<file path="config.mk">
export PLATFORM = ihp-sg13g2
export DESIGN_NAME = lv_reg_arb
export DESIGN_NICKNAME = d
export VERILOG_FILES = /design/src/rtl/lv_pkg.sv /design/src/rtl/lv_arb_pick.sv /design/src/rtl/lv_reg_arb.sv
export SDC_FILE = /design/constraint.sdc
export NUM_CORES = 1
export LEC_CHECK = 0
export ABC_AREA = 1
export BUFFER_PORTS_ARGS = -buffer_cell sg13g2_buf_2
export CAP_MARGIN = 10
export CORE_MARGIN = 35
export CORE_UTILIZATION = 53
export DETAILED_ROUTE_END_ITERATION = 8
export GPL_TIMING_DRIVEN = 0
export PLACE_DENSITY = 0.95
export SKIP_CTS_REPAIR_TIMING = 1
export SYNTH_ARGS = -nofsm -noshare
export SYNTH_HDL_FRONTEND = slang
export SYNTH_HIERARCHICAL = 1
export SYNTH_SLANG_ARGS = --single-unit
</file>
<file path="constraint.sdc">
create_clock -name i_clk -period 1.7 [get_ports i_clk]
set_input_delay 0.255 -clock i_clk [delete_from_list [all_inputs] [get_ports i_clk]]
set_output_delay 0.255 -clock i_clk [all_outputs]
set_load 0.05 [all_outputs]
</file>
<file path="src/rtl/lv_pkg.sv">
// Shared definitions for the register-access arbiter: FSM state encoding
// and requester slot indices.
package lv_pkg;

  typedef enum logic [1:0] {
    IDLE = 2'd0,
    ACC  = 2'd1,
    RSP  = 2'd2
  } state_e;

  localparam int REQ_SPI = 0;
  localparam int REQ_OW  = 1;
  localparam int REQ_WDG = 2;
  localparam int NREQ    = 3;

endpackage

</file>
<file path="src/rtl/lv_arb_pick.sv">
// Combinational winner select: SPI > OW > WDG, with the watchdog scanner
// promoted to the top once it has been starved for AGE_MAX cycles.
module lv_arb_pick
  import lv_pkg::*;
#(
  parameter int AGE_MAX = 15
) (
  input  logic [NREQ-1:0] req,
  input  logic [3:0]      age,
  output logic [NREQ-1:0] win
);

  localparam logic [3:0] AGE_LIM = 4'(AGE_MAX);

  always_comb begin
    win = '0;
    if (req[REQ_WDG] && (age >= AGE_LIM)) begin
      win[REQ_WDG] = 1'b1;
    end else if (req[REQ_SPI]) begin
      win[REQ_SPI] = 1'b1;
    end else if (req[REQ_OW]) begin
      win[REQ_OW] = 1'b1;
    end else if (req[REQ_WDG]) begin
      win[REQ_WDG] = 1'b1;
    end
  end

endmodule

</file>
<file path="src/rtl/lv_reg_arb.sv">
// Three-way register-file arbiter (SPI, one-wire, CRC watchdog) with one
// access in flight and mode-gated write permission.
// Handshake: a requester holds i_req and its payload until its o_gnt pulse;
// the payload is captured on the IDLE cycle that picks it, and o_rvld for
// that requester follows o_gnt by exactly one cycle.
module lv_reg_arb
  import lv_pkg::*;
#(
  parameter int AW      = 7,
  parameter int DW      = 8,
  parameter int CRC_W   = 8,
  parameter int AGE_MAX = 15
) (
  input  logic               i_clk,
  input  logic               i_rst_n,
  input  logic [2:0]         i_req,
  input  logic [2:0]         i_wr,
  input  logic [3*AW-1:0]    i_addr,
  input  logic [3*DW-1:0]    i_wdata,
  input  logic [3*CRC_W-1:0] i_wcrc,
  input  logic               i_test_mode_status,
  input  logic               i_cfg_mode_status,
  output logic [2:0]         o_gnt,
  output logic [2:0]         o_rvld,
  output logic               o_rsp_err,
  output logic [DW-1:0]      o_rdata,
  output logic [CRC_W-1:0]   o_rcrc,
  output logic               o_wen,
  output logic               o_ren,
  output logic [AW-1:0]      o_addr,
  output logic [DW-1:0]      o_wdata,
  output logic [CRC_W-1:0]   o_wcrc,
  input  logic [DW-1:0]      i_rdata,
  input  logic [CRC_W-1:0]   i_rcrc,
  output logic [1:0]         o_dbg_state
);

  state_e            state;
  logic [NREQ-1:0]   win;
  logic [NREQ-1:0]   win_q;
  logic              wr_q;
  logic [AW-1:0]     addr_q;
  logic [DW-1:0]     wdata_q;
  logic [CRC_W-1:0]  wcrc_q;
  logic              err_q;
  logic [3:0]        age_q;
  logic [DW-1:0]     rdata_q;
  logic [CRC_W-1:0]  rcrc_q;

  logic              sel_wr;
  logic [AW-1:0]     sel_addr;
  logic [DW-1:0]     sel_wdata;
  logic [CRC_W-1:0]  sel_wcrc;
  logic              in_acc;
  logic              in_rsp;
  logic              wr_ok;

  lv_arb_pick #(.AGE_MAX(AGE_MAX)) u_pick (
    .req (i_req),
    .age (age_q),
    .win (win)
  );

  always_comb begin
    sel_wr    = 1'b0;
    sel_addr  = '0;
    sel_wdata = '0;
    sel_wcrc  = '0;
    for (int k = 0; k < NREQ; k++) begin
      if (win[k]) begin
        sel_wr    = i_wr[k];
        sel_addr  = i_addr[k*AW +: AW];
        sel_wdata = i_wdata[k*DW +: DW];
        sel_wcrc  = i_wcrc[k*CRC_W +: CRC_W];
      end
    end
  end

  assign in_acc = (state == ACC);
  assign in_rsp = (state == RSP);
  // The watchdog scanner only ever reads; its writes are refused in any mode.
  assign wr_ok  = !win_q[REQ_WDG] && (i_test_mode_status || i_cfg_mode_status);

  assign o_gnt       = in_acc ? win_q : '0;
  assign o_rvld      = in_rsp ? win_q : '0;
  assign o_rsp_err   = in_rsp && err_q;
  assign o_wen       = in_acc && wr_q && wr_ok;
  assign o_ren       = in_acc && !wr_q;
  assign o_addr      = in_acc ? addr_q  : '0;
  assign o_wdata     = in_acc ? wdata_q : '0;
  assign o_wcrc      = in_acc ? wcrc_q  : '0;
  assign o_rdata     = rdata_q;
  assign o_rcrc      = rcrc_q;
  assign o_dbg_state = state;

  always_ff @(posedge i_clk or negedge i_rst_n) begin
    if (!i_rst_n) begin
      age_q <= '0;
    end else if (!i_req[REQ_WDG] || (in_acc && win_q[REQ_WDG])) begin
      age_q <= '0;
    end else if (age_q != 4'hF) begin
      age_q <= age_q + 4'd1;
    end
  end

  always_ff @(posedge i_clk or negedge i_rst_n) begin
    if (!i_rst_n) begin
      state   <= IDLE;
      win_q   <= '0;
      wr_q    <= 1'b0;
      addr_q  <= '0;
      wdata_q <= '0;
      wcrc_q  <= '0;
      err_q   <= 1'b0;
      rdata_q <= '0;
      rcrc_q  <= '0;
    end else begin
      case (state)
        IDLE: begin
          if (|i_req) begin
            win_q   <= win;
            wr_q    <= sel_wr;
            addr_q  <= sel_addr;
            wdata_q <= sel_wdata;
            wcrc_q  <= sel_wcrc;
            state   <= ACC;
          end
        end
        ACC: begin
          err_q   <= wr_q && !wr_ok;
          rdata_q <= wr_q ? '0 : i_rdata;
          rcrc_q  <= wr_q ? '0 : i_rcrc;
          state   <= RSP;
        end
        RSP:     state <= IDLE;
        default: state <= IDLE;
      endcase
    end
  end

endmodule

</file>
# [After elaboration in Yosys (flattened, before gate mapping)]
# Cells that the tools add are included.
[op_classes] add_sub_neg=1 n_mul=0 n_div=0 order_cmp=1 eq_ne=4 shifts=0 muxes=30 bitwise=0 reduce_logical=18
[ops] op="$mux W8" n=10
[ops] op="$mux W7" n=4
[ops] op="$logic_and A1 B1 Y1" n=8
[ops] op="$mux W1" n=8
[ops] op="$mux W4" n=2
[ops] op="$mux W2" n=3
[ops] op="$mux W3" n=2
[ops] op="$add A4 B1 Y4 const B" n=1
[ops] op="$ge A4 B4 Y1 const B" n=1
[ops] op="$logic_not A1 Y1" n=4
[ops] op="$ne A4 B4 Y1 const B" n=1
[ops] op="$pmux W2 S2" n=1
[ops] op="$reduce_or A3 Y1" n=1
[ops] op="$eq A2 B1 Y1 const B" n=1
[ops] op="$eq A2 B2 Y1 const B" n=1
[ops] op="$logic_not A2 Y1" n=1
[ops] op="$logic_or A1 B1 Y1" n=2
[ops] op="$ne A2 B2 Y1 const B" n=1
[ops] op="$reduce_and A2 Y1" n=1
[ops] op="$reduce_bool A2 Y1" n=1
[word_totals] reg_bits=50 latchBits=0 ram_bits=0 rom_bits=0 out_inout_bits=50 memories=0

# [Longest topological paths before layout]
# Gate-level depths: netlist (run 1).
[depth] depth_word=7 depth_mapped=11

# [By module]
# The synthesis (run 1) kept the hierarchy.
[by_module_without_submodules] mod="lv_reg_arb" n_inst=1 cells_each=382 area_per_inst_um2=5154.7
[by_module_without_submodules] mod="lv_arb_pick" n_inst=1 cells_each=13 area_per_inst_um2=110.7

# [Worst setup path after synthesis (run 1)]
# OpenSTA, ideal clock, no wires.
[synth_path] kind="register -> output" startpoint="register state[0] (netlist: o_dbg_state[0])" endpoint="output port o_wen" arrival_ps=1210 slack_ps=235 stages_incl_launch_ff=5 path_cell_list="dfrbpq_1 -> nand2_2 -> buf_4 -> buf_1 -> nor3_1"
[synth_via] elab_chain_cells=3
[synth_rtl] element="from (decl)" line="lv_reg_arb.sv:38" rtl="state_e state;"
[synth_rtl] element="from (signal assigned)" line="lv_reg_arb.sv:108" rtl="state <= IDLE;"
[synth_rtl] element="from (signal assigned)" line="lv_reg_arb.sv:126" rtl="state <= ACC;"
[synth_rtl] element="from (signal assigned)" line="lv_reg_arb.sv:133" rtl="state <= RSP;"
[synth_rtl] element="$eq A2 B1 Y1" line="lv_reg_arb.sv:79" rtl="assign in_acc = (state == ACC);"
[synth_rtl] element="$logic_and A1 B1 Y1 (2 in series)" line="lv_reg_arb.sv:87" rtl="assign o_wen = in_acc && wr_q && wr_ok;"
[synth_rtl] element="to (decl)" line="lv_reg_arb.sv:28" rtl="output logic o_wen,"
# No other way between the ends.

# [Worst setup path in the final report (run 1)]
[layout_path] startpoint="register state[1] (netlist: o_dbg_state[1])" endpoint="output port o_ren"
[layout_via] elab_chain_cells=2
[layout_rtl] element="$eq A2 B1 Y1" line="lv_reg_arb.sv:79"
[layout_rtl] element="$logic_and A1 B1 Y1" line="lv_reg_arb.sv:88" rtl="assign o_ren = in_acc && !wr_q;"
[layout_rtl] element="to (decl)" line="lv_reg_arb.sv:29" rtl="output logic o_ren,"
# No other way between the ends.

==> results of run 1 <==
[state kept, by name, indices dropped and copies added, names as in the netlist]
name         cells
wdata_q          8
wr_q             1
age_q            4
win_q            3
addr_q           7
err_q            1
o_rdata          8
o_dbg_state      2
o_rcrc           8
wcrc_q           8
[worst min-delay path, delay by kind of cell]
family                 cells  cell delay, ns
AOI/OAI and AO/OA          1            0.05
buffers and inverters      2            0.09
[per-layer routing]
layer / vias up / wire [µm]
Metal4: 4 / 310
Metal5: - / 10
Metal1: 1633 / -
Metal3: 74 / 8220
Metal2: 1327 / 7910
[power breakdown]
part           switching [mW]  total, mW  internal [mW]
Clock                   0.261      0.467          0.206
Sequential              0.158       2.42           2.26
Combinational            1.45       2.19          0.737
[final timing paths]
check                        endpoint  slack [ns]      startpoint  cells after the start
max                             o_ren        0.13  o_dbg_state[1]                     10
min                        o_rdata[2]        0.19      i_rdata[2]                      3
max reg2reg                      wr_q        0.16        age_q[0]                     13
min reg2reg                 addr_q[0]        0.29       addr_q[0]                      2
max in group asynchronous  wdata_q[0]        0.89         i_rst_n                      4
min in group asynchronous  o_rdata[5]        0.48         i_rst_n                      3
[kinds of logic (layout without fill, tap and decap cells)]
| kind of cell | Yosys count | after routing | synth area share |
|---|---|---|---|
| buffers and inverters | 77 | 267 | 0.104 |
| AND/OR/NAND/NOR | 192 | 192 | 0.297 |
| flip-flops | 50 | 50 | 0.465 |
| AO/OA/AOI/OAI | 74 | 74 | 0.127 |
| XOR/XNOR | 2 | 2 | 0.00551 |
[cells in the final DEF (no fill, tap or decap), drive strengths merged]
cell type,count
o21ai,44
nor3,5
nor2b,50
a21oi,30
buf,207
dfrbpq,50
nand2,99
nand3b,1
nor2,10
nand2b,24
nand3,3
xnor2,1
inv,60
xor2,1
[cell type report]
type,count,share of cell area
flip-flops and latches,50,0.351
multi-input cells,268,0.325
repair buffers,175,0.221
inverters,54,0.0450
plain buffers,23,0.0338
clock buffers,9,0.0187
clock inverters,6,0.00468
[through the flow]
stage                util  hold WS (ns)
floorplan               -         0.268
global placement    0.700         0.278
detailed placement  0.724         0.281
CTS                 0.741         0.185
global route        0.743         0.181
finish              0.743         0.193
==> impl_metrics.ini, run 1 <==
[status]
outcome = complete, no violations

[die]
dieHeight_um = 170
core_area_um2 = 9390
taps = 0
core.rowCount = 25
initial_utilization = 0.561
fp.dieW_um = 170
ios = 145
die-area_um2 = 28800

[global_routing]
grt_pass1_vias = 3070
grt_pass1_wl_um = 23400
busiest_layer = Metal2
grt_use_total = 0.0753
antenna_found_initial = 0
grt_use_metal2 = 0.171
grt_use_metal3 = 0.134
grt-ovfl-total = 0
grt_use_metal4 = 0
grt_max_degree = 9

[synthesis]
yosysSeqAreaShare = 0.465
synth_largest_area_cell = dfrbpq_1
synth.most_common_cell = nand2_1
ys.warnings.count = 4
synth_common_cells = nand2_1, inv_1, dfrbpq_1, nor2b_1, o21ai_1
syn_area_per_cell_um2 = 13.3
synthesis.area_um2 = 5270
synth_cells = 395
synthDistinctLibCells = 21
ys_seq_elements = 50
ys_dominant_reg_cell = dfrbpq_1
synthesis.nets = 490
synth.area.top_cells = dfrbpq_1, nand2_1, nor2b_1
synth_top_area_frac = 0.465

[timing]
finalWorstSetupSlack_ns = 0.135
slew_headroom = 0.903
period_needed_ns = 1.57
drv_fanout = 0
setup_violations = 0
finalSetupTns_ns = 0
worst_pin_slew_ns = 0.242
hold_viol_final = 0
max_freq_ghz = 0.639
fin_skew_ns = 0.00648
finalMaxSlewViolations = 0
period_share = 0.921
rsz0062_at_grt = no

[worst_setup_path]
cp_cell_sequence = inv_4 -> nand2_2 -> buf_4 -> buf_4 -> inv_8 -> nand2_2 -> buf_4 -> buf_2 -> inv_1 -> buf_2
arrival_ns = 1.31
crit_slowest_cell = dfrbpq_1
critPathMaxFanout = 8
critPathKind = flop to primary output
endpoint_kind = primary output
critPathTopFamily = buffers and inverters
critical-path-max-stage-delay_ns = 0.23
worstPathRequired_ns = 1.44
crit_path_start_kind = flop
critPathMostFrequentCell = buf_4
crit_buf_inv = 8

[detailed_routing]
drt_wl_total_um = 16400
antenna_left = 0
avgViaCountPerCell = 5.19
detail_route.wl_per_cell_um = 28.1
vias = 3038
drt-initial-drc-count = 143
drc = 0
drtPass1Iterations = 4

[final_layout]
final_net_count = 676
instances_no_fill = 585
num_antenna_cells = 0
seqCellArea_um2 = 2450
area_growth_pct = 32.5
final_area_um2 = 6970
multiInputGateArea_um2 = 2270
nFillCells = 448
drive_gt1_frac = 0.308

[power_and_ir_drop]
finalPower_mw = 5.08
powerDensity_nw_per_um2 = 728
vdd.ir_drop.worst_v = 0.0162
p_leak_nw = 198

[placement]
place_hpwl_um = 14300
placed_area_um2 = 6800
gp_congestion = 0.616
port_buffers = 144
placedCellCount = 570
dp_slack_ns = 0.0677

[clock_network]
root_buffer = buf_4
cts_tree = built
ctsHtreeMaxLevel = 3
insertion_delay_ns = 0.23
clk_pin_slew_ns = 0.05
cts_sinks = 50
numCtsBuffers = 9
clockBufferDepth = 2

[worst_hold_path]
hold_class = input port to flop

[job]
cap_violations = 0
No activity file was read; power rests on OpenSTA's default activity.
==> run 2, diff against run 1 <==
- CORE_UTILIZATION: 53 -> 52
- SYNTH_HIERARCHICAL: 1 -> not set
==> impl_metrics.ini, run 2 <==
[final_layout]
final_common_cell = buf_2
drive_gt1_frac = 0.301
final_core_util = 0.734
final_cell_mix = buf_2, nand2_1, nor2_1, nand3_1, dfrbpq_1
final_net_count = 670
num_antenna_cells = 0
area_growth_pct = 34.0
final_area_um2 = 6860

[timing]
finalMaxSlewViolations = 0
whs_ns = 0.186
worst_pin_slew_ns = 0.226
finalSetupTns_ns = 0
drv_fanout = 0
period_share = 0.924
rsz0062_at_grt = no
slew_headroom = 0.910
hold_viol_final = 0
max_freq_ghz = 0.636
setup_violations = 0
period_needed_ns = 1.57
fin_skew_ns = 0.00674

[worst_setup_path]
crit_start = o_dbg_state[0]
cp_cell_sequence = inv_1 -> nor2_1 -> inv_2 -> buf_2 -> nor2_2 -> buf_2 -> buf_2 -> buf_4
endpoint_kind = primary output
crit_buf_inv = 6
r2r-end = wcrc_q[7]
critPathMaxFanout = 8
critical-path-max-stage-delay_ns = 0.22
crit_end = o_ren
crit_path_start_kind = flop
arrival_ns = 1.32
r2r-start = o_dbg_state[1]
worstPathRequired_ns = 1.44
critPathKind = flop to primary output
critPathTopFamily = buffers and inverters
r2r_slack_ns = 0.30
critPathMostFrequentCell = buf_2
cp_num_cells = 8
crit_slowest_cell = dfrbpq_2
r2r_cells = 10

[die]
die-area_um2 = 28600
core.rowCount = 25
fp.dieW_um = 169
taps = 0
initial_utilization = 0.548
ios = 145
dieHeight_um = 169
core_area_um2 = 9340

[synthesis]
ys.warnings.count = 1
synth_top_area_frac = 0.479
synth_common_cells = nand2_1, nor2_1, nand3_1, dfrbpq_1, inv_1
ys_seq_elements = 50
synth.most_common_cell = nand2_1
synthesis.nets = 483
yosysSeqAreaShare = 0.479
synthDistinctLibCells = 17
synthesis.area_um2 = 5120
synth.area.top_cells = dfrbpq_1, nand2_1, nor2_1
synth_largest_area_cell = dfrbpq_1
syn_area_per_cell_um2 = 13.2
ys_dominant_reg_cell = dfrbpq_1
synth_cells = 388

[status]
outcome = complete, no violations

[power_and_ir_drop]
p_leak_nw = 199
power_frac_seq = 0.463
vdd.ir_drop.worst_v = 0.00593
power_frac_clock = 0.089
p_int_mw = 3.24
p_comb_frac = 0.448
power.switching_mw = 1.96
switching_share = 0.376
finalPower_mw = 5.20
powerDensity_nw_per_um2 = 758

[clock_network]
clk_pin_slew_ns = 0.05
numCtsBuffers = 9
cts_sinks = 50
clockBufferDepth = 2
insertion_delay_ns = 0.24
root_buffer = buf_4
cts_tree = built
ctsHtreeMaxLevel = 3

[global_routing]
grt_pass1_vias = 3144
antenna_found_initial = 0
grt_use_total = 0.0774
grt_max_degree = 11
grt-ovfl-total = 0
grt_pass1_wl_um = 24000

[detailed_routing]
avgViaCountPerCell = 5.50
vias = 3185
drc = 0
route.metal4.wl_um = 624
antenna_left = 0
dr_wl_metal3_um = 8810
drtPass1Iterations = 4
drt_wl_total_um = 17200
drt-initial-drc-count = 183
top_layer_used = Metal4
detail_route.wl_per_cell_um = 29.6
wirelength_metal2_um = 7720

[placement]
placed_area_um2 = 6640
place_hpwl_um = 14700
port_buffers = 143
gp_congestion = 0.621

[job]
cap_violations = 0

[worst_hold_path]
hold_class = input port to flop
min-delay-start = i_rdata[5]
[run 2: per-layer routing]
metal,vias to the layer above,GRT usage
Metal1,1628,-
Metal2,1460,0.165
Metal3,97,0.143
Metal4,0,0.00292
Metal5,-,0
[run 2: area by class of cell]
class,instances,area (µm²)
sequential,50,2450
buffer,25,232
multi-input combinational,284,2280
clock inverter,6,32.7
inverter,29,160
timing repair buffer,176,1580
fill,452,2490
clock buffer,9,131
[run 2: cell families after synthesis]
logic type | Yosys count | synth area share
simple gates | 257 | 0.397
flops | 50 | 0.479
compound gates | 27 | 0.0479
buf+inv | 54 | 0.0766
[run 2: tightest hold or removal path: stages]
cell and delay (ns):
buf_2 0.06, nand2_1 0.04, o21ai_1 0.04
[run 2: worst min-delay path by stage]
stage | endpoint | slack (ns) | depth (start not counted)
3_3_place_gp | age_q[0] | 0.29 | 1
4_1_cts | o_rcrc[1] | 0.18 | 3
6_report | o_rdata[5] | 0.19 | 3
2_1_floorplan | age_q[0] | 0.28 | 1
5_1_grt | o_rcrc[6] | 0.17 | 3
3_5_place_dp | o_rcrc[1] | 0.29 | 2
[run 2: power groups by stage]
stage / Sequential, mW / Combinational [mW] / Clock [mW]
final: 2.41 / 2.33 / 0.465
after detailed placement: 2.42 / 2.28 / 0
after floorplan: 2.61 / 1.29 / 0
after CTS: 2.40 / 2.29 / 0.479
after global routing: 2.43 / 2.49 / 0.515
after global placement: 2.40 / 2.13 / 0
[run 2: through the flow]
stage | std cells | setup slack, ns
2_1_floorplan | 388 | 0.331
3_3_place_gp | 531 | 0.464
3_5_place_dp | 562 | 0.0929
4_1_cts | 577 | -0.152
5_1_grt | 579 | 0.00499
6_report | 579 | 0.129
